The PDK used here is IHP SG13G2 with a modified .lib file: the timing, capacitance and power values were changed, while the .lef, .gds and wire RC files are unchanged. All results below are for the modified .lib, and differ from what the original PDK gives.

File: src/rtl/bcd_event_counter.sv
// bcd_event_counter: debounced up/down release counter (0..MAX_COUNT) with a
//   sequential double-dabble BCD converter and registered active-low 7-segment drive.
// Latency: accepted release -> o_Count/o_Wrap +2 cycles; count change -> o_BCD/o_BCD_Valid
//   +CW+3 cycles, o_Segments +CW+4 cycles.
// Backpressure: none; a count change while converting is queued (one deep) via pending.
// Ports: i_Clk (posedge), i_Rst (sync, active-high), i_Switch_Up / i_Switch_Down (raw
//   buttons, 1 = pressed), i_Clear (sync clear), o_Count (binary), o_BCD (digit 0 in [3:0]),
//   o_BCD_Valid (pulse), o_Wrap (pulse), o_Segments ({G..A} per digit, digit 0 in [6:0]).
// Config macro LEADING_ZERO_BLANK_EN: blank digits above the most significant nonzero one.
module bcd_event_counter #(
  parameter int NUM_DIGITS      = 2,
  parameter int MAX_COUNT       = 99,
  parameter int DEBOUNCE_CYCLES = 250000
) (
  input  logic                           i_Clk,
  input  logic                           i_Rst,
  input  logic                           i_Switch_Up,
  input  logic                           i_Switch_Down,
  input  logic                           i_Clear,
  output logic [$clog2(MAX_COUNT+1)-1:0] o_Count,
  output logic [4*NUM_DIGITS-1:0]        o_BCD,
  output logic                           o_BCD_Valid,
  output logic                           o_Wrap,
  output logic [7*NUM_DIGITS-1:0]        o_Segments
);
  localparam int CW = $clog2(MAX_COUNT+1);
  localparam int DW = $clog2(DEBOUNCE_CYCLES+1);
  localparam int IW = (CW > 1) ? $clog2(CW) : 1;
  localparam int BW = 4*NUM_DIGITS;
  localparam logic [DW-1:0] DB_LAST   = DW'(DEBOUNCE_CYCLES-1);
  localparam logic [CW-1:0] CNT_MAX   = CW'(MAX_COUNT);
  localparam logic [IW-1:0] ITER_LAST = IW'(CW-1);

  typedef enum logic [1:0] {S_IDLE, S_LOAD, S_SHIFT, S_DONE} state_t;

  // Debounce + release detect; index 0 = up, 1 = down.
  logic [1:0]    raw;
  logic [1:0]    stable_q, prev_q, ev_q;
  logic [DW-1:0] db_cnt_q [2];

  assign raw = {i_Switch_Down, i_Switch_Up};

  always_ff @(posedge i_Clk) begin
    if (i_Rst) begin
      stable_q <= '0;
      prev_q   <= '0;
      ev_q     <= '0;
      for (int i = 0; i < 2; i++) db_cnt_q[i] <= '0;
    end else begin
      prev_q <= stable_q;
      // Registered 1->0 edge of the debounced level, so the count moves two cycles
      // after the release is accepted.
      ev_q   <= prev_q & ~stable_q;
      for (int i = 0; i < 2; i++) begin
        if (raw[i] == stable_q[i]) begin
          db_cnt_q[i] <= '0;
        end else if (db_cnt_q[i] == DB_LAST) begin
          // This cycle's increment would reach DEBOUNCE_CYCLES: accept the new level.
          stable_q[i] <= raw[i];
          db_cnt_q[i] <= '0;
        end else begin
          db_cnt_q[i] <= db_cnt_q[i] + DW'(1);
        end
      end
    end
  end

  // Count update: clear wins, simultaneous up+down cancel.
  logic [CW-1:0] count_q, count_d;
  logic          wrap_q, wrap_d;

  always_comb begin
    count_d = count_q;
    wrap_d  = 1'b0;
    if (i_Clear) begin
      count_d = '0;
    end else if (ev_q[0] && !ev_q[1]) begin
      if (count_q == CNT_MAX) begin
        count_d = '0;
        wrap_d  = 1'b1;
      end else begin
        count_d = count_q + CW'(1);
      end
    end else if (ev_q[1] && !ev_q[0]) begin
      if (count_q == '0) begin
        count_d = CNT_MAX;
        wrap_d  = 1'b1;
      end else begin
        count_d = count_q - CW'(1);
      end
    end
  end

  // Double-dabble conversion FSM.
  state_t        state_q, state_d;
  logic          pending_q, pending_d;
  logic [CW-1:0] shift_q, shift_d;
  logic [BW-1:0] scratch_q, scratch_d, adj;
  logic [IW-1:0] iter_q, iter_d;
  logic [BW-1:0] bcd_q, bcd_d;
  logic          vld_q, vld_d;
  logic [7*NUM_DIGITS-1:0] seg_q;

  always_comb begin
    adj = scratch_q;
    for (int i = 0; i < NUM_DIGITS; i++) begin
      if (scratch_q[4*i +: 4] >= 4'd5) adj[4*i +: 4] = scratch_q[4*i +: 4] + 4'd3;
    end
  end

  always_comb begin
    state_d   = state_q;
    // A change in any state is remembered; only IDLE consumes it.
    pending_d = pending_q || (count_d != count_q);
    shift_d   = shift_q;
    scratch_d = scratch_q;
    iter_d    = iter_q;
    bcd_d     = bcd_q;
    vld_d     = 1'b0;
    case (state_q)
      S_IDLE: begin
        if (pending_q) begin
          state_d   = S_LOAD;
          pending_d = (count_d != count_q);
        end
      end
      S_LOAD: begin
        shift_d   = count_q;
        scratch_d = '0;
        iter_d    = '0;
        state_d   = S_SHIFT;
      end
      S_SHIFT: begin
        scratch_d = {adj[BW-2:0], shift_q[CW-1]};
        shift_d   = shift_q << 1;
        iter_d    = iter_q + IW'(1);
        if (iter_q == ITER_LAST) state_d = S_DONE;
      end
      S_DONE: begin
        bcd_d   = scratch_q;
        vld_d   = 1'b1;
        state_d = S_IDLE;
      end
      default: state_d = S_IDLE;
    endcase
  end

  function automatic logic [6:0] font(input logic [3:0] d);
    case (d)
      4'd0:    font = 7'b1000000;
      4'd1:    font = 7'b1111001;
      4'd2:    font = 7'b0100100;
      4'd3:    font = 7'b0110000;
      4'd4:    font = 7'b0011001;
      4'd5:    font = 7'b0010010;
      4'd6:    font = 7'b0000010;
      4'd7:    font = 7'b1111000;
      4'd8:    font = 7'b0000000;
      4'd9:    font = 7'b0010000;
      default: font = 7'b1111111;
    endcase
  endfunction

  function automatic logic [7*NUM_DIGITS-1:0] seg_of(input logic [BW-1:0] b);
    logic [3:0] dig;
`ifdef LEADING_ZERO_BLANK_EN
    logic lead;
    lead = 1'b1;
`endif
    seg_of = '0;
    for (int i = NUM_DIGITS-1; i >= 0; i--) begin
      dig = b[4*i +: 4];
      seg_of[7*i +: 7] = font(dig);
`ifdef LEADING_ZERO_BLANK_EN
      // Walk from the top digit down; zeros stay blank until the first nonzero digit.
      if (dig != 4'd0) lead = 1'b0;
      else if (lead && (i != 0)) seg_of[7*i +: 7] = 7'b1111111;
`endif
    end
  endfunction

  always_ff @(posedge i_Clk) begin
    if (i_Rst) begin
      state_q   <= S_IDLE;
      pending_q <= 1'b0;
      count_q   <= '0;
      wrap_q    <= 1'b0;
      shift_q   <= '0;
      scratch_q <= '0;
      iter_q    <= '0;
      bcd_q     <= '0;
      vld_q     <= 1'b0;
      seg_q     <= seg_of({BW{1'b0}});
    end else begin
      state_q   <= state_d;
      pending_q <= pending_d;
      count_q   <= count_d;
      wrap_q    <= wrap_d;
      shift_q   <= shift_d;
      scratch_q <= scratch_d;
      iter_q    <= iter_d;
      bcd_q     <= bcd_d;
      vld_q     <= vld_d;
      seg_q     <= seg_of(bcd_q);
    end
  end

  assign o_Count     = count_q;
  assign o_Wrap      = wrap_q;
  assign o_BCD       = bcd_q;
  assign o_BCD_Valid = vld_q;
  assign o_Segments  = seg_q;

endmodule

File: config.mk
export PLATFORM = ihp-sg13g2
export DESIGN_NAME = bcd_event_counter
export DESIGN_NICKNAME = d
export VERILOG_FILES = /design/src/rtl/bcd_event_counter.sv
export SDC_FILE = /design/constraint.sdc
export NUM_CORES = 1
export LEC_CHECK = 0
export ABC_AREA = 1
export BUFFER_PORTS_ARGS = -buffer_cell sg13g2_buf_2
export CELL_PAD_IN_SITES_DETAIL_PLACEMENT = 0
export CELL_PAD_IN_SITES_GLOBAL_PLACEMENT = 1
export CORE_MARGIN = 22
export CORE_UTILIZATION = 29
export CTS_BUF_LIST = sg13g2_buf_16
export CTS_CLUSTER_SIZE = 8
export DETAILED_ROUTE_END_ITERATION = 7
export LIB_FILES = /design/modified/sg13g2_stdcell_typ_1p20V_25C.lib
export PLACE_DENSITY = 0.64
export SLEW_MARGIN = 5
export SYNTH_ARGS = -nofsm -noshare
export SYNTH_HDL_FRONTEND = slang
export SYNTH_SLANG_ARGS = --single-unit
File: constraint.sdc
create_clock -name i_Clk -period 2.45 [get_ports i_Clk]
set_clock_uncertainty 0.05 [all_clocks]
set_input_delay 0 -clock i_Clk [delete_from_list [all_inputs] [get_ports i_Clk]]
set_output_delay 0 -clock i_Clk [all_outputs]
set_load 0.05 [all_outputs]
File: ihp-sg13g2_excerpts/config.mk
# Some lines of ihp-sg13g2/config.mk
# A value set with ?= is a default, which the design's own settings replace.
export DONT_USE_CELLS += \
sg13g2_lgcp_1 \
sg13g2_sighold \
sg13g2_slgcp_1 \
sg13g2_dfrbp_2
export MIN_ROUTING_LAYER    ?= Metal2
export MAX_ROUTING_LAYER    ?= Metal5
File: ihp-sg13g2_excerpts/tech.lef
# Some lines of ihp-sg13g2/lef/sg13g2_tech.lef
LAYER Metal2
  TYPE ROUTING ;
  DIRECTION VERTICAL ;
  PITCH 0.48 ;
  WIDTH 0.20 ;
END Metal2
LAYER Metal3
  TYPE ROUTING ;
  DIRECTION HORIZONTAL ;
  PITCH 0.42 ;
  WIDTH 0.20 ;
END Metal3
LAYER Metal4
  TYPE ROUTING ;
  DIRECTION VERTICAL ;
  PITCH 0.48 ;
  WIDTH 0.20 ;
END Metal4
LAYER Metal5
  TYPE ROUTING ;
  DIRECTION HORIZONTAL ;
  PITCH 0.42 ;
  WIDTH 0.20 ;
END Metal5
# Some lines of ihp-sg13g2/lef/sg13g2_stdcell.lef
SITE CoreSite
  CLASS CORE ;
  SIZE 0.48 BY 3.78 ;
END CoreSite
File: ihp-sg13g2_excerpts/setRC.tcl
# Some lines of ihp-sg13g2/setRC.tcl
# kohm/um and pF/um, for estimates until the routed wires are extracted.
set_layer_rc -layer Metal2 -resistance 2.53519E-03 -capacitance 1.69121E-04
set_layer_rc -layer Metal3 -resistance 1.54329E-03 -capacitance 1.82832E-04
set_layer_rc -layer Metal4 -resistance 6.31424E-04 -capacitance 1.66454E-04
set_layer_rc -layer Metal5 -resistance 6.84051E-04 -capacitance 8.57431E-05
set_wire_rc -signal -resistance 2.07259E-03 -capacitance 1.73072E-04
set_wire_rc -clock -resistance 2.48603E-03 -capacitance 1.44812E-04
File: ihp-sg13g2_excerpts/modified/cells.lib
/* modified .lib: these are not the original PDK's values */
/* An excerpt, not the whole library; the values are the modified ones that the flow read. Cells:
   for some kinds of gate, the type with the most total area after synthesis of the first run. Some
   cells of the worst setup path after layout of the first run are included. Delay tables are given
   for some arcs of that path, cut to the rows and columns near its slews and loads. Further tables
   are examples, with their first few index points only. Other cells, attributes and tables are
   omitted. */
/* /design/modified/sg13g2_stdcell_typ_1p20V_25C.lib (modified) */
library (sg13g2_stdcell_typ_1p20V_25C) {
  delay_model : table_lookup;
  capacitive_load_unit (1,pf);
  leakage_power_unit : "1pW";
  time_unit : "1ns";
  voltage_unit : "1V";
  input_threshold_pct_fall : 50;
  input_threshold_pct_rise : 50;
  nom_voltage : 1.2;
  output_threshold_pct_fall : 50;
  output_threshold_pct_rise : 50;
  slew_lower_threshold_pct_fall : 20;
  slew_lower_threshold_pct_rise : 20;
  slew_upper_threshold_pct_fall : 80;
  slew_upper_threshold_pct_rise : 80;
  power_lut_template (POWER_7x7ds1) {
    variable_1 : input_transition_time;
    variable_2 : total_output_net_capacitance;
  }
  lu_table_template (TIMING_DELAY_7x7ds1) {
    variable_1 : input_net_transition;
    variable_2 : total_output_net_capacitance;
  }
  power_lut_template (passive_POWER_7x1ds1) {
    variable_1 : input_transition_time;
  }
  cell (sg13g2_a21oi_1) {
    area : 9.072;
    cell_leakage_power : 95.0159;
    pin (Y) {
      direction : "output";
      function : "!((A1*A2)+B1)";
      timing () {
        related_pin : "A1";
        timing_sense : negative_unate;
        timing_type : combinational;
        cell_rise (TIMING_DELAY_7x7ds1) {
          index_1 ("0.0186, 0.0966, 0.174");
          index_2 ("0.001, 0.0234, 0.039");
          values ( \
            "0.050663, 0.192999, 0.290235", \
            "0.0784596, 0.228055, 0.325749", \
            "0.0936755, 0.257528, 0.356465" \
          );
        }
      }
    }
    pin (A1) {
      direction : "input";
      capacitance : 0.00406879;
    }
    pin (A2) {
      direction : "input";
      capacitance : 0.00411681;
    }
    pin (B1) {
      direction : "input";
      capacitance : 0.00388569;
    }
  }
  cell (sg13g2_buf_1) {
    area : 7.2576;
    cell_leakage_power : 99.2853;
    pin (X) {
      direction : "output";
      function : "A";
      timing () {
        related_pin : "A";
        timing_sense : positive_unate;
        timing_type : combinational;
        cell_rise (TIMING_DELAY_7x7ds1) {
          index_1 ("0.0186, 0.0966");
          index_2 ("0.001, 0.0234, 0.039");
          values ( \
            "0.055665, 0.129153, 0.177958", \
            "0.0929312, 0.167135, 0.21602" \
          );
        }
      }
    }
    pin (A) {
      direction : "input";
      capacitance : 0.00316875;
    }
  }
  cell (sg13g2_dfrbpq_1) {
    area : 48.9888;
    cell_leakage_power : 515.621;
    pin (Q) {
      direction : "output";
      function : "IQ";
      timing () {
        related_pin : "CLK";
        timing_sense : non_unate;
        timing_type : rising_edge;
        cell_rise (TIMING_DELAY_7x7ds1) {
          index_1 ("0.0186, 0.0966");
          index_2 ("0.001, 0.0234");
          values ( \
            "0.167254, 0.237065", \
            "0.207455, 0.277881" \
          );
        }
      }
    }
    pin (CLK) {
      direction : "input";
      capacitance : 0.00387755;
      internal_power () {
        rise_power (passive_POWER_7x1ds1) {
          index_1 ("0.0186, 0.0966");
          values ( \
            "0.012041, 0.0116199" \
          );
        }
      }
    }
    pin (D) {
      direction : "input";
      capacitance : 0.00198747;
    }
    pin (RESET_B) {
      direction : "input";
      capacitance : 0.00712132;
    }
    ff (IQ,IQN) {
      clear : "RESET_B'";
      clocked_on : "CLK";
      next_state : "D";
    }
  }
  cell (sg13g2_inv_1) {
    area : 5.4432;
    cell_leakage_power : 39.062;
    pin (Y) {
      direction : "output";
      function : "!(A)";
      internal_power () {
        related_pin : "A";
        rise_power (POWER_7x7ds1) {
          index_1 ("0.0186, 0.0966");
          index_2 ("0.001, 0.0234, 0.039");
          values ( \
            "0.00116914, 0.00150345, 0.00149885", \
            "0.0011688, 0.00131735, 0.00137638" \
          );
        }
      }
    }
    pin (A) {
      direction : "input";
      capacitance : 0.00318287;
    }
  }
  cell (sg13g2_inv_2) {
    area : 7.2576;
    pin (Y) {
      direction : "output";
      function : "!(A)";
      timing () {
        related_pin : "A";
        timing_sense : negative_unate;
        timing_type : combinational;
        cell_fall (TIMING_DELAY_7x7ds1) {
          index_1 ("0.174, 0.3294, 0.6408");
          index_2 ("0.001, 0.0468, 0.078");
          values ( \
            "0.0597175, 0.210154, 0.271901", \
            "0.0749666, 0.280608, 0.360028", \
            "0.095627, 0.384724, 0.492595" \
          );
        }
      }
    }
    pin (A) {
      direction : "input";
      capacitance : 0.00629912;
    }
  }
  cell (sg13g2_nand2_1) {
    area : 7.2576;
    cell_leakage_power : 67.4338;
    pin (Y) {
      direction : "output";
      function : "!(A*B)";
    }
    pin (A) {
      direction : "input";
      capacitance : 0.00398258;
    }
    pin (B) {
      direction : "input";
      capacitance : 0.00410981;
    }
  }
  cell (sg13g2_nand2_2) {
    area : 10.8864;
    pin (Y) {
      direction : "output";
      function : "!(A*B)";
      timing () {
        related_pin : "B";
        timing_sense : negative_unate;
        timing_type : combinational;
        cell_fall (TIMING_DELAY_7x7ds1) {
          index_1 ("0.0186, 0.0966");
          index_2 ("0.001, 0.0468, 0.078");
          values ( \
            "0.0429309, 0.170477, 0.255587", \
            "0.073415, 0.217796, 0.303822" \
          );
        }
      }
    }
    pin (A) {
      direction : "input";
      capacitance : 0.00771644;
    }
    pin (B) {
      direction : "input";
      capacitance : 0.00788412;
    }
  }
  cell (sg13g2_nand3_1) {
    area : 9.072;
    pin (Y) {
      direction : "output";
      function : "!(A*B*C)";
      timing () {
        related_pin : "A";
        timing_sense : negative_unate;
        timing_type : combinational;
        cell_fall (TIMING_DELAY_7x7ds1) {
          index_1 ("0.0966, 0.174");
          index_2 ("0.001, 0.0234");
          values ( \
            "0.0888584, 0.277864", \
            "0.10961, 0.322981" \
          );
        }
      }
    }
    pin (A) {
      direction : "input";
      capacitance : 0.00397408;
    }
    pin (B) {
      direction : "input";
      capacitance : 0.0041531;
    }
    pin (C) {
      direction : "input";
      capacitance : 0.00411125;
    }
  }
  cell (sg13g2_nor2_1) {
    area : 7.2576;
    cell_leakage_power : 53.9003;
    pin (Y) {
      direction : "output";
      function : "!(A+B)";
      timing () {
        related_pin : "B";
        timing_sense : negative_unate;
        timing_type : combinational;
        cell_fall (TIMING_DELAY_7x7ds1) {
          index_1 ("0.0186, 0.0966");
          index_2 ("0.001, 0.0234");
          values ( \
            "0.0223775, 0.0752154", \
            "0.0440604, 0.122177" \
          );
        }
      }
      internal_power () {
        related_pin : "B";
        rise_power (POWER_7x7ds1) {
          index_1 ("0.0186, 0.0966, 0.174");
          index_2 ("0.001, 0.0234");
          values ( \
            "0.00169615, 0.0020134", \
            "0.00163281, 0.00182107", \
            "0.00174982, 0.00180427" \
          );
        }
      }
    }
    pin (A) {
      direction : "input";
      capacitance : 0.00352719;
    }
    pin (B) {
      direction : "input";
      capacitance : 0.00338611;
    }
  }
  cell (sg13g2_nor2b_2) {
    area : 12.7008;
    pin (Y) {
      direction : "output";
      function : "!(A+!B_N)";
      timing () {
        related_pin : "A";
        timing_sense : negative_unate;
        timing_type : combinational;
        cell_rise (TIMING_DELAY_7x7ds1) {
          index_1 ("0.0186, 0.0966");
          index_2 ("0.001, 0.0468");
          values ( \
            "0.0313363, 0.170256", \
            "0.0523314, 0.206288" \
          );
        }
      }
    }
    pin (A) {
      direction : "input";
      capacitance : 0.00657911;
    }
    pin (B_N) {
      direction : "input";
      capacitance : 0.00310935;
    }
  }
  cell (sg13g2_nor3_2) {
    area : 16.3296;
    pin (Y) {
      direction : "output";
      function : "!(A+B+C)";
      timing () {
        related_pin : "C";
        timing_sense : negative_unate;
        timing_type : combinational;
        cell_rise (TIMING_DELAY_7x7ds1) {
          index_1 ("0.0186, 0.0966, 0.174, 0.3294");
          index_2 ("0.001, 0.0468");
          values ( \
            "0.0472239, 0.258597", \
            "0.0709179, 0.288496", \
            "0.0854669, 0.319717", \
            "0.105456, 0.380264" \
          );
        }
      }
    }
    pin (A) {
      direction : "input";
      capacitance : 0.00668124;
    }
    pin (B) {
      direction : "input";
      capacitance : 0.00667209;
    }
    pin (C) {
      direction : "input";
      capacitance : 0.00646335;
    }
  }
  cell (sg13g2_o21ai_1) {
    area : 9.072;
    cell_leakage_power : 146.902;
    pin (Y) {
      direction : "output";
      function : "!((A1+A2)*B1)";
      timing () {
        related_pin : "A1";
        timing_sense : negative_unate;
        timing_type : combinational;
        cell_rise (TIMING_DELAY_7x7ds1) {
          index_1 ("0.0186, 0.0966");
          index_2 ("0.001, 0.0234, 0.039");
          values ( \
            "0.102936, 0.344386, 0.509715", \
            "0.146836, 0.394289, 0.560055" \
          );
        }
      }
    }
    pin (A1) {
      direction : "input";
      capacitance : 0.00360756;
    }
    pin (A2) {
      direction : "input";
      capacitance : 0.00357444;
    }
    pin (B1) {
      direction : "input";
      capacitance : 0.0034343;
    }
  }
  cell (sg13g2_or2_1) {
    area : 9.072;
    cell_leakage_power : 86.1713;
    pin (X) {
      direction : "output";
      function : "(A+B)";
      timing () {
        related_pin : "A";
        timing_sense : positive_unate;
        timing_type : combinational;
        cell_rise (TIMING_DELAY_7x7ds1) {
          index_1 ("0.0186, 0.0966");
          index_2 ("0.001, 0.0234");
          values ( \
            "0.0670764, 0.145586", \
            "0.111301, 0.190433" \
          );
        }
      }
    }
    pin (A) {
      direction : "input";
      capacitance : 0.00291312;
    }
    pin (B) {
      direction : "input";
      capacitance : 0.0027106;
    }
  }
  cell (sg13g2_tiehi) {
    area : 7.2576;
    cell_leakage_power : 62.7114;
    pin (L_HI) {
      direction : "output";
      function : "1";
    }
  }
  cell (sg13g2_xnor2_1) {
    area : 14.5152;
    cell_leakage_power : 114.913;
    pin (Y) {
      direction : "output";
      function : "!(A^B)";
      timing () {
        related_pin : "A";
        timing_sense : non_unate;
        timing_type : combinational;
        cell_rise (TIMING_DELAY_7x7ds1) {
          index_1 ("0.0186, 0.0966");
          index_2 ("0.001, 0.0234, 0.039");
          values ( \
            "0.102265, 0.35046, 0.519532", \
            "0.154043, 0.410936, 0.580693" \
          );
        }
      }
    }
    pin (A) {
      direction : "input";
      capacitance : 0.00550935;
    }
    pin (B) {
      direction : "input";
      capacitance : 0.00498654;
    }
  }
}
The following results are with the modified .lib, not the original.
Cells and area after synthesis of the first run, for the excerpt's cell types:

Instances and area
* dfrbpq_1: number 94, area 4604.9 um^2
* nor2_1: number 154, area 1117.7 um^2
* inv_1: number 80, area 435.5 um^2
* a21oi_1: number 34, area 308.4 um^2
* nand2_1: number 24, area 174.2 um^2
* nor3_2: number 7, area 114.3 um^2
* buf_1: number 12, area 87.1 um^2
* nand3_1: number 9, area 81.6 um^2
* nand2_2: number 7, area 76.2 um^2
* nor2b_2: number 6, area 76.2 um^2
* xnor2_1: number 3, area 43.5 um^2
* o21ai_1: number 2, area 18.1 um^2
* or2_1: number 2, area 18.1 um^2
* inv_2: number 2, area 14.5 um^2
* tiehi: number 1, area 7.3 um^2
* types not in the excerpt (10): number 113, area 1111.5 um^2
* total: number 550, area 8289.3 um^2

Slew, load and delay along the final worst setup path of the first run:

Extracted parasitics: loads include the wires, and delays are computed at the effective capacitance, not at the whole load.

* path type: reg-to-reg
* clock arrival at the launching flip-flop: 0.2762 ns

Arc by arc
* dfrbpq_1: pins CLK -> Q, transitions rise -> rise, input wire delay 0.0000 ns, input slew 0.0308 ns, fanout 3, output load 0.0171 pF, cell delay 0.2236 ns
* nand2_2: pins B -> Y, transitions rise -> fall, input wire delay 0.0002 ns, input slew 0.0827 ns, fanout 2, output load 0.0108 pF, cell delay 0.0983 ns
* nor2b_2: pins A -> Y, transitions fall -> rise, input wire delay 0.0001 ns, input slew 0.0653 ns, fanout 3, output load 0.0179 pF, cell delay 0.0985 ns
* nand2_2: pins A -> Y, transitions rise -> fall, input wire delay 0.0002 ns, input slew 0.0962 ns, fanout 3, output load 0.0149 pF, cell delay 0.1090 ns
* nor2b_2: pins A -> Y, transitions fall -> rise, input wire delay 0.0001 ns, input slew 0.0841 ns, fanout 3, output load 0.0172 pF, cell delay 0.1026 ns
* nand2_2: pins A -> Y, transitions rise -> fall, input wire delay 0.0002 ns, input slew 0.0961 ns, fanout 2, output load 0.0104 pF, cell delay 0.0940 ns
* nor2_2: pins B -> Y, transitions fall -> rise, input wire delay 0.0001 ns, input slew 0.0692 ns, fanout 3, output load 0.0164 pF, cell delay 0.0991 ns
* nand2_2: pins A -> Y, transitions rise -> fall, input wire delay 0.0001 ns, input slew 0.0906 ns, fanout 3, output load 0.0150 pF, cell delay 0.1070 ns
* nor3_2: pins C -> Y, transitions fall -> rise, input wire delay 0.0001 ns, input slew 0.0835 ns, fanout 4, output load 0.0204 pF, cell delay 0.1585 ns
* nand3_1: pins A -> Y, transitions rise -> fall, input wire delay 0.0002 ns, input slew 0.1655 ns, fanout 3, output load 0.0165 pF, cell delay 0.2533 ns
* nor3_2: pins C -> Y, transitions fall -> rise, input wire delay 0.0002 ns, input slew 0.2220 ns, fanout 4, output load 0.0240 pF, cell delay 0.2154 ns
* inv_2: pins A -> Y, transitions rise -> fall, input wire delay 0.0003 ns, input slew 0.2050 ns, fanout 3, output load 0.0251 pF, cell delay 0.1476 ns
* nor2_2: pins B -> Y, transitions fall -> rise, input wire delay 0.0001 ns, input slew 0.1119 ns, fanout 2, output load 0.0092 pF, cell delay 0.0864 ns
* nor2_1: pins B -> Y, transitions rise -> fall, input wire delay 0.0001 ns, input slew 0.0706 ns, fanout 1, output load 0.0058 pF, cell delay 0.0517 ns
* nor3_1: pins C -> Y, transitions fall -> rise, input wire delay 0.0001 ns, input slew 0.0379 ns, fanout 1, output load 0.0045 pF, cell delay 0.0948 ns

* arrival time: 2.2180 ns
* required time: 2.5310 ns
* slack: 0.3129 ns

The following results are with the modified .lib, not the original.
==> summary.md, run 1 <==
The H-tree was split into 4 levels. The power density normalized to cell area was 395 nW/um2. Summed over all nets, the half-perimeter wirelength after detailed placement is 10100 um. The number of different library cells used by synthesis comes to 25. After synthesis, the largest area contributor takes up 55.6% of total cell area. The first global-routing pass estimated 21500 um of wire. The cell area after synthesis is 8290 um2. The tools report the fraction of the yosys area taken by sequential cells as 55.6%. The final reports fail on fanout limit. TritonCTS built the clock tree.

The max-slew violation total from the final report was 0; the core utilization of the finished layout was 36.1%. For this block, the routed nets add up to 13100 um of wire. The via count is 3616.

The logs give 3771 for the via count of the first global-routing pass and 17 for the total CTS buffers. The layout-stage area growth over the synthesis result is 22.5%. The run finished, with violations left. The count of antenna-violating nets left after detailed routing was 0; the number of buffers inserted by hold repair at cts was 3. The number of primary I/O pins was 36. The post-route netlist has 10.8% of its cells at a drive strength greater than 1. The static leakage power came out at 1.22 uW. In this design, the stage delay of the slowest critical-path cell is 250 ps. The worst path needs 2140 ps of the cycle, external delays included. The logs give 711 for the net count of the finished layout and 1 for the max-fanout violation count.

The worst hold path belongs to the class in -> reg. For this run, design rule violations remaining after detail routing come to 0. Across every metal layer, demand over resource in global routing totals 4.05%. In this run the clock root is driven by a sg13g2_buf_16. The number of I/O port buffers is 35. Traced cell by cell, the critical path runs through nand2_2, nor2b_2, nand2_2, nor2b_2, nand2_2, nor2_2, nand2_2, nor3_2, nand3_1, nor3_2, inv_2, nor2_2, nor2_1, nor3_1. The cell type with the largest total area after synthesis is sg13g2_dfrbpq_1. The logs give 3140 um2 for the footprint of the multi-input gates and 0 for the number of resized instances in the post-cts repair step. Setup repair after global routing left no endpoint under its margin. The critical path required time came out at 2530 ps. Global routing finished with a remaining overflow of 0. 0 antenna diodes ended up in the layout.

The tools report the end point of the critical path as db_cnt_q[1][16]$_SDFF_PN0_. Measured against its own limit, the worst slew margin works out to 86.1%. The average cell area after synthesis is 15.1 um2. For the full die area, the log shows 45400 um2. Measured in cells, the most critical reg-to-reg path has a length of 14. In this run the vertical extent of the chip is 213 um. Across the whole layout, storage elements account for 4600 um2. The slew at the pin with the worst max-slew slack works out to 349 ps. Entering global routing, the biggest net connects 17 pins.

The floorplan has 44 rows. The worst flop-to-flop path endpoint is db_cnt_q[1][16]$_SDFF_PN0_. The congestion estimate from routability-driven global placement came to 0.475. Static timing analysis puts the maximum clock frequency at 0.468 GHz.

The clock insertion delay at the later pin of the skew report was 280 ps; the die outline width was 213 um. The number of iterations in the first detailed-routing pass is 4, and the number of tapcells is 0. The hold violation total from the final report is 0.

The tools report the peak supply drop as 0.0115 V. Number of design-rule violations left by the first detailed-router iteration: 141. The run gives 1 as the number of warnings printed during yosys synthesis.

In this run the register-to-register setup slack is 310 ps. The run gives 0 as the number of maximum-capacitance constraint violations. The top fanout value on the critical path was 4. At the worst endpoint, the arrival time is 2220 ps. For the initial antenna violation count, the log shows 0. For the layout filler cell count, the log shows 1839. The final clock period utilization by the worst path was 87.2%. The startpoint type of the worst setup path is a flip-flop.

The worst setup path startpoint was db_cnt_q[1][0]$_SDFF_PN0_. The worst setup path is of the reg -> reg kind. Using the TritonRoute via totals, the vias-per-cell ratio works out to 5.12. Critical-path cell with the highest stage delay: sg13g2_nand3_1. The clock passes through at most 2 buffers. The number of buffers added for setup after CTS was 0. STA classifies the critical path endpoint as a flip-flop. The total clock sinks is 94. The register clock-pin slew on the reported worst setup and hold paths is 30 ps, and the initial core utilization is 29.5%. The final-report setup violation count was 0. Most frequent cell on the critical path: sg13g2_nand2_2. In the post-synthesis netlist, the biggest area contributors are sg13g2_dfrbpq_1 56%, sg13g2_nor2_1 13%, sg13g2_nor3_1 6.8%. Synthesis handed over a netlist of 550 instances.

The tools report the beginning of the worst register-to-register path as db_cnt_q[1][0]$_SDFF_PN0_. The total area inside the core boundary comes to 28100 um2. Flip-flop and latch count after synthesis: 94.

After routing, the total negative slack on setup checks comes to 0 ps. Detail-routed net length per standard cell: 18.5 um.
layout make-up:
type | count | area share (%)
Tie cell | 94 | 6.72
Inverter | 82 | 4.43
Timing Repair Buffer | 56 | 4.89
Multi-Input combinational cell | 361 | 30.9
Clock buffer | 17 | 7.59
Clock inverter | 2 | 0.107
Sequential cell | 94 | 45.3
power by group:
part | internal, uW | switching, uW
registers | 2260 | 1.70
logic | 10.8 | 45.1
clock network | 1110 | 589
critical path, delay by kind of cell (launching register included):
| kind | cells | cell delay (ps) |
|---|---|---|
| DFF | 1 | 220 |
| and+or+nand+nor | 13 | 1570 |
| buffers and inverters | 1 | 150 |
cell families (layout without fill, tap and decap cells):
group / Yosys count / after routing / share of synthesized area (%)
AND/OR/NAND/NOR: 299 / 299 / 30.2
flip-flops: 94 / 94 / 55.6
buffers and inverters: 94 / 157 / 6.48
AO/OA/AOI/OAI: 56 / 56 / 6.58
XOR/XNOR: 6 / 6 / 1.05
other: 1 / 94 / 0.0876
cells in the mapped netlist:
cell             count
sg13g2_nor2_1      154
sg13g2_dfrbpq_1     94
sg13g2_inv_1        80
sg13g2_nor3_1       62
sg13g2_a21oi_1      34
sg13g2_nand2_1      24
sg13g2_a22oi_1      19
sg13g2_buf_1        12
sg13g2_nor2b_1      12
sg13g2_nand3_1       9
sg13g2_nand2_2       7
sg13g2_nor3_2        7
sg13g2_nor2b_2       6
sg13g2_nor4_1        5
sg13g2_nand3b_1      4
sg13g2_nand4_1       3
sg13g2_xnor2_1       3
sg13g2_xor2_1        3
sg13g2_inv_2         2
sg13g2_nand2b_1      2
sg13g2_nor2_2        2
sg13g2_o21ai_1       2
sg13g2_or2_1         2
sg13g2_a21o_1        1
sg13g2_tiehi         1
per-stage QoR:
stage          cell area, um2  total power (uW)  worst slack, ps  cells  hold WS, ps
3_5_place_dp             9330              2340              298    684          183
3_3_place_gp             9330              2340              384    684          183
6_report                10200              4020              313    706          147
5_1_grt                 10200              4110             41.0    706          171
4_1_cts                 10200              4050              285    706          130
2_1_floorplan            8960              2320              573    643         71.7
worst min path at each step:
stage | cells after the start | from | slack (ps) | to
floorplan | 2 | i_Switch_Down | 70 | stable_q[1]$_SDFFE_PP0P_
global placement | 2 | i_Rst | 180 | prev_q[1]$_SDFF_PP0_
detailed placement | 2 | i_Rst | 180 | o_Count[3]$_SDFF_PP0_
CTS | 7 | i_Clear | 130 | pending_q$_SDFF_PP0_
global route | 4 | i_Clear | 170 | o_Count[3]$_SDFF_PP0_
finish | 7 | i_Clear | 150 | pending_q$_SDFF_PP0_
registers in the layout (all words and copies together), names as in the netlist:
| signal | cells |
|---|---|
| scratch_q | 8 |
| stable_q | 2 |
| o_BCD | 8 |
| db_cnt_q | 36 |
| iter_q | 3 |
| pending_q | 1 |
| state_q | 2 |
| o_BCD_Valid | 1 |
| o_Wrap | 1 |
| shift_q | 7 |
| o_Segments | 14 |
| prev_q | 2 |
| ev_q | 2 |
| o_Count | 7 |
per-layer routing:
| metal | routed length [um] | up-vias | GRT usage (%) |
|---|---|---|---|
| Metal5 | 0 | - | 0 |
| Metal4 | 82 | 0 | 0 |
| Metal3 | 5470 | 22 | 6.26 |
| Metal2 | 7510 | 1546 | 10.4 |
| Metal1 | - | 2048 | - |
placed cells by master, fill, tap and decap left out, types with 4 or more instances in the layout:
cell             instances
sg13g2_nor3_2            7
sg13g2_nor2b_1          12
sg13g2_a22oi_1          19
sg13g2_inv_1            82
sg13g2_nor2b_2           6
sg13g2_nor2_1          154
sg13g2_nand3_1           9
sg13g2_buf_1            18
sg13g2_nand3b_1          4
sg13g2_tiehi            94
sg13g2_dfrbpq_1         94
sg13g2_nor4_1            5
sg13g2_buf_16           17
sg13g2_a21oi_1          34
sg13g2_nand2_2           7
sg13g2_buf_2            35
sg13g2_nor3_1           62
sg13g2_nand2_1          24
Note: power is estimated with default switching activity, not from simulation.
==> run 2: changes to the inputs <==
Settings changed: ABC_CLOCK_PERIOD_IN_PS set to 2450, CTS_BUF_LIST sg13g2_buf_16 to not set.
The following results are with the modified .lib, not the original.
==> run 2 against run 1 <==
Effect of this change:
- the run still ends with fanout limit unresolved
- worst setup slack worse by 0.65 ps
- die area is the same
- design area is 0.14% lower
- flip-flop and latch count is the same
- sequential power about the same
- final cell count did not move
- hold slack got worse by 120 ps
- clock power hardly changed
- register-to-register slack about the same
==> summary.md, run 2 (synthesis gave the netlist of run 1 again) <==
The setup path with the least slack is of type reg -> reg. For the maximum number of pins on one net before global-route repair, the log shows 17. The worst-case IR drop observed on VDD is 0.00497 V. Data on the critical path is required at its endpoint by 2650 ps. In this run the clock root is driven by a sg13g2_buf_8.

Setup repair after global routing left no endpoint under its margin. The clock tree buffer depth came out at 2. The detail-routed net length per standard cell is 18.5 um. At the later pin of the worst-skew pair, clock insertion delay measures 400 ps. The worst-case setup margin in the final layout was 312 ps. The initial antenna violation count was 0.

Summing internal, switching and leakage power gives 4020 uW. For the remaining global-route overflow, the log shows 0. In this run the worst hold path is classified as in -> reg. Register with the most flip-flops: db_cnt_q. The via count of the first global-routing pass was 3771. The checks that failed: fanout limit. The clock network burns 42.4% of the power. The most frequent cell on the critical path was sg13g2_nand2_2. Registers take 4600 um2. For this floorplan the total number of well-tap instances is 0. Dividing total power by cell area gives a power density of 396 nW/um2. Measured against its own limit, the worst slew margin works out to 85.9%.

The half-perimeter wire length after placement was 10100 um; the final clock period utilization by the worst path was 87.3%. TritonCTS built the clock tree. The region available for standard cell placement spans 28100 um2.

After the last flow step, the layout net total stands at 711. The die outline width was 213 um. In this run the number of H-tree levels came out at 4. The tools report the max-fanout violation count as 1. The net switching power came out at 637 uW. For the number of primary I/O pins, the log shows 36.

The row count was 44; the number of resized instances in the post-cts repair step was 0. At the pin with the least slew margin, the transition time is 354 ps. The setup TNS was 0 ps; the time the worst path needs with I/O delays and setup was 2140 ps. Sequential cells account for 56.2% of the total power. The number of buffers inserted by hold repair at cts is 3. The number of antenna diodes in the final layout is 0. In the final layout, the multi-input gates occupy 3140 um2. The critical path goes through nand2_2, nor2b_2, nand2_2, nor2b_2, nand2_2, nor2_2, nand2_2, nor3_2, nand3_1, nor3_2, inv_2, nor2_2, nor2_1, nor3_1. The slowest stage of the critical path is the sg13g2_nand3_1 cell. Setup violations remaining at the end of the flow were counted as 0. The number of vias per cell came out at 5.13. In the layout the commonest cells are 154 x sg13g2_nor2_1, 94 x sg13g2_dfrbpq_1, 94 x sg13g2_tiehi. The post-route netlist has 11.0% of its cells at a drive strength greater than 1. The total wire length after detailed routing is 13100 um, and the total CTS buffers is 17. The number of cells on the worst reg-to-reg path is 14, and the number of maximum-capacitance constraint violations is 0. The number of flip-flops under the largest register name works out to 36. Count of antenna-violating nets left after detailed routing: 0. Global routing used 4.07% of the available tracks across all layers. In this run the static leakage power is 1.22 uW. Prior to clock tree synthesis, the placed netlist has a worst setup slack of 298 ps. The initial core utilization came out at 29.5%. After the first detailed-routing iteration, the DRC count stood at 158.

Detailed routing inserted a total of 3624 vias. In this run the worst path has a maximum fanout of 4. The delay of the slowest critical-path stage was 250 ps; the maximum achievable frequency was 0.468 GHz.

For the max-slew violation total from the final report, the log shows 0. Combinational logic burns 1.4% of the power. Of the total power, the share spent switching nets is 15.8%. The first-pass GRT wire length is 21600 um. The number of buffers added for setup after CTS was 0. Port buffering added 35 buffers. The run finished, with violations left. The cell count of the worst hold path was 7; the routability-driven placement congestion ratio was 0.475.

Leaving out fill and tap cells, the most frequent cell in the layout is sg13g2_nor2_1. The data arrival time of the critical path was 2340 ps. Hold violation total from the final report: 0. After clock tree synthesis, the clock-pin slew on the worst setup and hold paths is 40 ps. From bottom edge to top edge, the die measures 213 um.

The startpoint type of the worst setup path is a flip-flop. The die covers 45400 um2. The kind of end point of the critical path was a flip-flop.

The total clock sinks was 94; the number of remaining DRC errors was 0. The first TritonRoute pass finished after 4 iterations. The layout filler cell count was 1838; the layout-stage area growth over the synthesis result was 22.3%. The internal power of the cells totals 3380 uW.
run 2: changes by cell type in the layout (fill, tap and decap cells not counted):
cell,before,now
sg13g2_buf_16,17,16
sg13g2_inv_1,82,80
sg13g2_buf_2,35,37
sg13g2_buf_8,0,1
run 2: power groups by stage:
stage	Combinational, uW	Clock (uW)	Sequential (uW)
final	55.8	1700	2260
after global routing	64.7	1800	2260
after CTS	55.6	1740	2260
after detailed placement	52.3	0	2290
after global placement	52.0	0	2280
after floorplan	39.3	0	2280
run 2: metrics by stage:
stage                     hold WS, ps  instances  utilization [%]  area, um2
after floorplan                  71.7        643                -       8960
after global placement            183        684             33.2       9330
after detailed placement          183        684             33.2       9330
after CTS                        9.55        706             36.1      10100
after global routing             46.7        706             36.1      10100
final                            31.2        706             36.1      10100
run 2: cell type report:
type / instances / share of cell area [%]
Clock buffer: 19 / 7.57
Inverter: 82 / 4.44
Multi-Input combinational cell: 361 / 31.0
Sequential cell: 94 / 45.4
Tie cell: 94 / 6.73
Timing Repair Buffer: 56 / 4.90
run 2: per-layer routing:
layer   up-vias  global-route usage, %  wire length, um
Metal1     2049                      -                -
Metal5        -                      0                0
Metal3       24                   6.30             5520
Metal2     1551                   10.5             7500
Metal4        0                      0               66
run 2: final timing paths:
kind / from / to / slack (ps)
max: db_cnt_q[1][0]$_SDFF_PN0_ / db_cnt_q[1][16]$_SDFF_PN0_ / 310
min: i_Clear / pending_q$_SDFF_PP0_ / 30
max reg2reg: db_cnt_q[1][0]$_SDFF_PN0_ / db_cnt_q[1][16]$_SDFF_PN0_ / 310
min reg2reg: prev_q[1]$_SDFF_PP0_ / ev_q[1]$_SDFF_PP0_ / 240
run 2: worst max-delay path: cells and delay by family, from the launching register on:
family / cells / cell delay (ps)
simple gates: 13 / 1570
buf+inv: 1 / 150
flops: 1 / 230
==> run 3: changes to the inputs <==
Settings changed: ABC_CLOCK_PERIOD_IN_PS 2450 to 2800.
Clock period 2.45 ns to 2.8 ns, I/O delays scaled along.
The following results are with the modified .lib, not the original.
==> run 3 against run 2 <==
Effect of this change:
- the flow still finishes with violations (fanout limit)
- hold slack improved by 170 ps
- power decreased by 13%
- register-to-register slack improved by 380 ps
- global-route usage about the same
- worst setup slack improved by 380 ps
- count of clock-buffer cells in the layout unchanged
- flip-flop and latch count unchanged
- die area unchanged
- wire length decreased by 0.76%
==> summary.md, run 3 (synthesis gave the netlist of run 1 again) <==
The initial core utilization was 29.5%. The floorplan has 44 rows. The tools report the clock insertion delay at the later pin of the skew report as 400 ps. In the layout the commonest cells are 154 x sg13g2_nor2_1, 94 x sg13g2_dfrbpq_1, 94 x sg13g2_tiehi. Maximum number of pins on one net before global-route repair: 17.

For this floorplan the total number of well-tap instances is 0. TritonCTS built the clock tree. 0 antenna diodes ended up in the layout.

Measured along the x axis, the die boundary spans 213 um. The worst hold path terminates at prev_q[1]$_SDFF_PP0_. The pre-antenna-repair detailed-routing pass consisted of 4 iterations. In this run the tool buffered the top-level ports with 35 buffer cells.

Setup repair after global routing left no endpoint under its margin. The net count of the finished layout is 712, and the routability-driven placement congestion ratio is 0.475. Commonest non-fill, non-tap cell in the layout: sg13g2_nor2_1. The worst register-to-register path ends at db_cnt_q[1][17]$_SDFF_PN0_. The H-tree was split into 4 levels.

Dividing the final minimum period by the clock period gives 75.4%. The register with the most flip-flops in the layout has 36 of them. For the worst setup path, the data required time is 3020 ps.

For the max-fanout violation count, the log shows 1. Relative to the synthesized area, the layout overhead comes to 22.7%. The tools report the buffer type at the clock tree root as sg13g2_buf_8. The final layout contains routed wiring with a total length of 13000 um. Max-cap violations in this run came to 0. The total routing resource utilization after global routing came out at 4.11%.

The total CTS buffers came out at 17. Once detail routing completed, the nets flagged for antenna violations numbered 0. In this run the vertical extent of the chip is 213 um. Counting cells, the worst reg-to-reg path comes to 14.

The run finished, with violations left. For the hold violation total from the final report, the log shows 0. Setup violations remaining at the end of the flow were counted as 0.

The top fanout value on the critical path was 4. For this design the static power due to leakage is 1.22 uW. The longest clock path from root to sink contains 2 buffers. The post-place instance area is 9320 um2. The logs give 3630 for the via count and 1844 for the layout filler cell count. The register clock-pin slew on the reported worst setup and hold paths was 40 ps; the cell count of the worst hold path was 3. Number of vias per cell: 5.13. For the via count of the first global-routing pass, the log shows 3723. The startpoint identified for the worst hold timing path is i_Rst. The full die area came out at 45400 um2. The number of primary I/O pins is 36, and the floorplan core area is 28100 um2. The beginning of the worst register-to-register path is db_cnt_q[1][0]$_SDFF_PN0_.

The worst setup path is launched from a flip-flop. STA classifies the critical path endpoint as a flip-flop. Dividing the detail-routed wire length by the instance count gives 18.4 um. In the routed design, unresolved DRC markers number 0. For this run, the top clock speed supported by timing is 0.474 GHz.

Once detailed placement completed, the half-perimeter wirelength came to 9930 um. The tools report the first-pass GRT wire length as 21500 um. The logs give 0 for the initial antenna violation count and 201 ps for the worst hold slack after final layout. Remaining global-route overflow: 0. The logs give 0 for the max-slew violation total from the final report and 10200 um2 for the final non-filler cell area. For the pin with the worst max-slew slack, the measured transition is 382 ps. The run gives 84.8% as the max-slew headroom at the worst pin.

The final reports fail on fanout limit. The power density normalized to cell area works out to 346 nW/um2. Register with the most flip-flops: db_cnt_q.

The worst setup slack for register-to-register paths came out at 690 ps. The worst hold path belongs to the class in -> reg. The tools report the data arrival time of the critical path as 2330 ps. The total clock sinks is 94. The setup TNS came out at 0 ps.

The worst setup path is of the reg -> reg kind. After the first detailed-routing iteration, the DRC count stood at 101. In the final layout, the share of cells above drive strength 1 is 11.0%.

The peak supply drop was 0.00183 V. Overall power consumption after layout is estimated at 3510 uW. Time the worst path needs with I/O delays and setup: 2110 ps.
run 3: final cells by class:
type	count	area, um2	share of cell area (%)
clock buffer	19	767	7.55
timing repair buffer	57	523	5.14
inverter	82	450	4.43
tie	94	682	6.71
multi-input combinational	361	3140	30.9
sequential	94	4600	45.3
run 3: per-layer routing:
metal   wire [um]  global-route usage [%]  vias to the layer above
Metal5          0                       0                        -
Metal4         97                       0                        0
Metal2       7350                    10.5                     1544
Metal3       5540                    6.41                       28
Metal1          -                       -                     2058
run 3: metrics by stage:
stage	utilization, %	cells	worst slack, ps
3_5_place_dp	33.2	683	652
3_3_place_gp	33.2	683	734
6_report	36.2	707	689
2_1_floorplan	-	643	923
4_1_cts	36.2	707	643
5_1_grt	36.2	707	405
run 3: what timing repair did:
| action | 4_1_cts | 5_1_grt |
|---|---|---|
| setup buffers | 0 | 0 |
| gates resized for setup | 0 | 0 |
| hold buffers | 5 | 0 |
| hold endpoints to repair | 16 | 0 |
run 3: where the power goes:
| part | switching (uW) | internal, uW |
|---|---|---|
| Sequential | 1.50 | 1970 |
| Combinational | 39.6 | 10.3 |
| Clock | 513 | 974 |
run 3: worst max path at each step:
| stage | startpoint | end | cells after the start |
|---|---|---|---|
| 2_1_floorplan | db_cnt_q[0][0]$_SDFF_PN0_ | db_cnt_q[0][15]$_SDFF_PN0_ | 12 |
| 3_3_place_gp | db_cnt_q[1][0]$_SDFF_PN0_ | db_cnt_q[1][16]$_SDFF_PN0_ | 14 |
| 3_5_place_dp | db_cnt_q[1][0]$_SDFF_PN0_ | db_cnt_q[1][16]$_SDFF_PN0_ | 14 |
| 4_1_cts | db_cnt_q[1][0]$_SDFF_PN0_ | db_cnt_q[1][15]$_SDFF_PN0_ | 14 |
| 5_1_grt | db_cnt_q[1][0]$_SDFF_PN0_ | db_cnt_q[1][15]$_SDFF_PN0_ | 14 |
| 6_report | db_cnt_q[1][0]$_SDFF_PN0_ | db_cnt_q[1][17]$_SDFF_PN0_ | 14 |
run 3: worst max-delay path, stage by stage, from the launching register on:
cell	delay (ps)
sg13g2_dfrbpq_1	230
sg13g2_nand2_2	110
sg13g2_nor2b_2	100
sg13g2_nand2_2	110
sg13g2_nor2b_2	110
sg13g2_nand2_2	100
sg13g2_nor2_2	100
sg13g2_nand2_2	110
sg13g2_nor3_2	160
sg13g2_nand3_1	240
sg13g2_nor3_2	210
sg13g2_inv_2	140
sg13g2_nor3_2	110
sg13g2_nor2_1	60
sg13g2_nor2_1	60
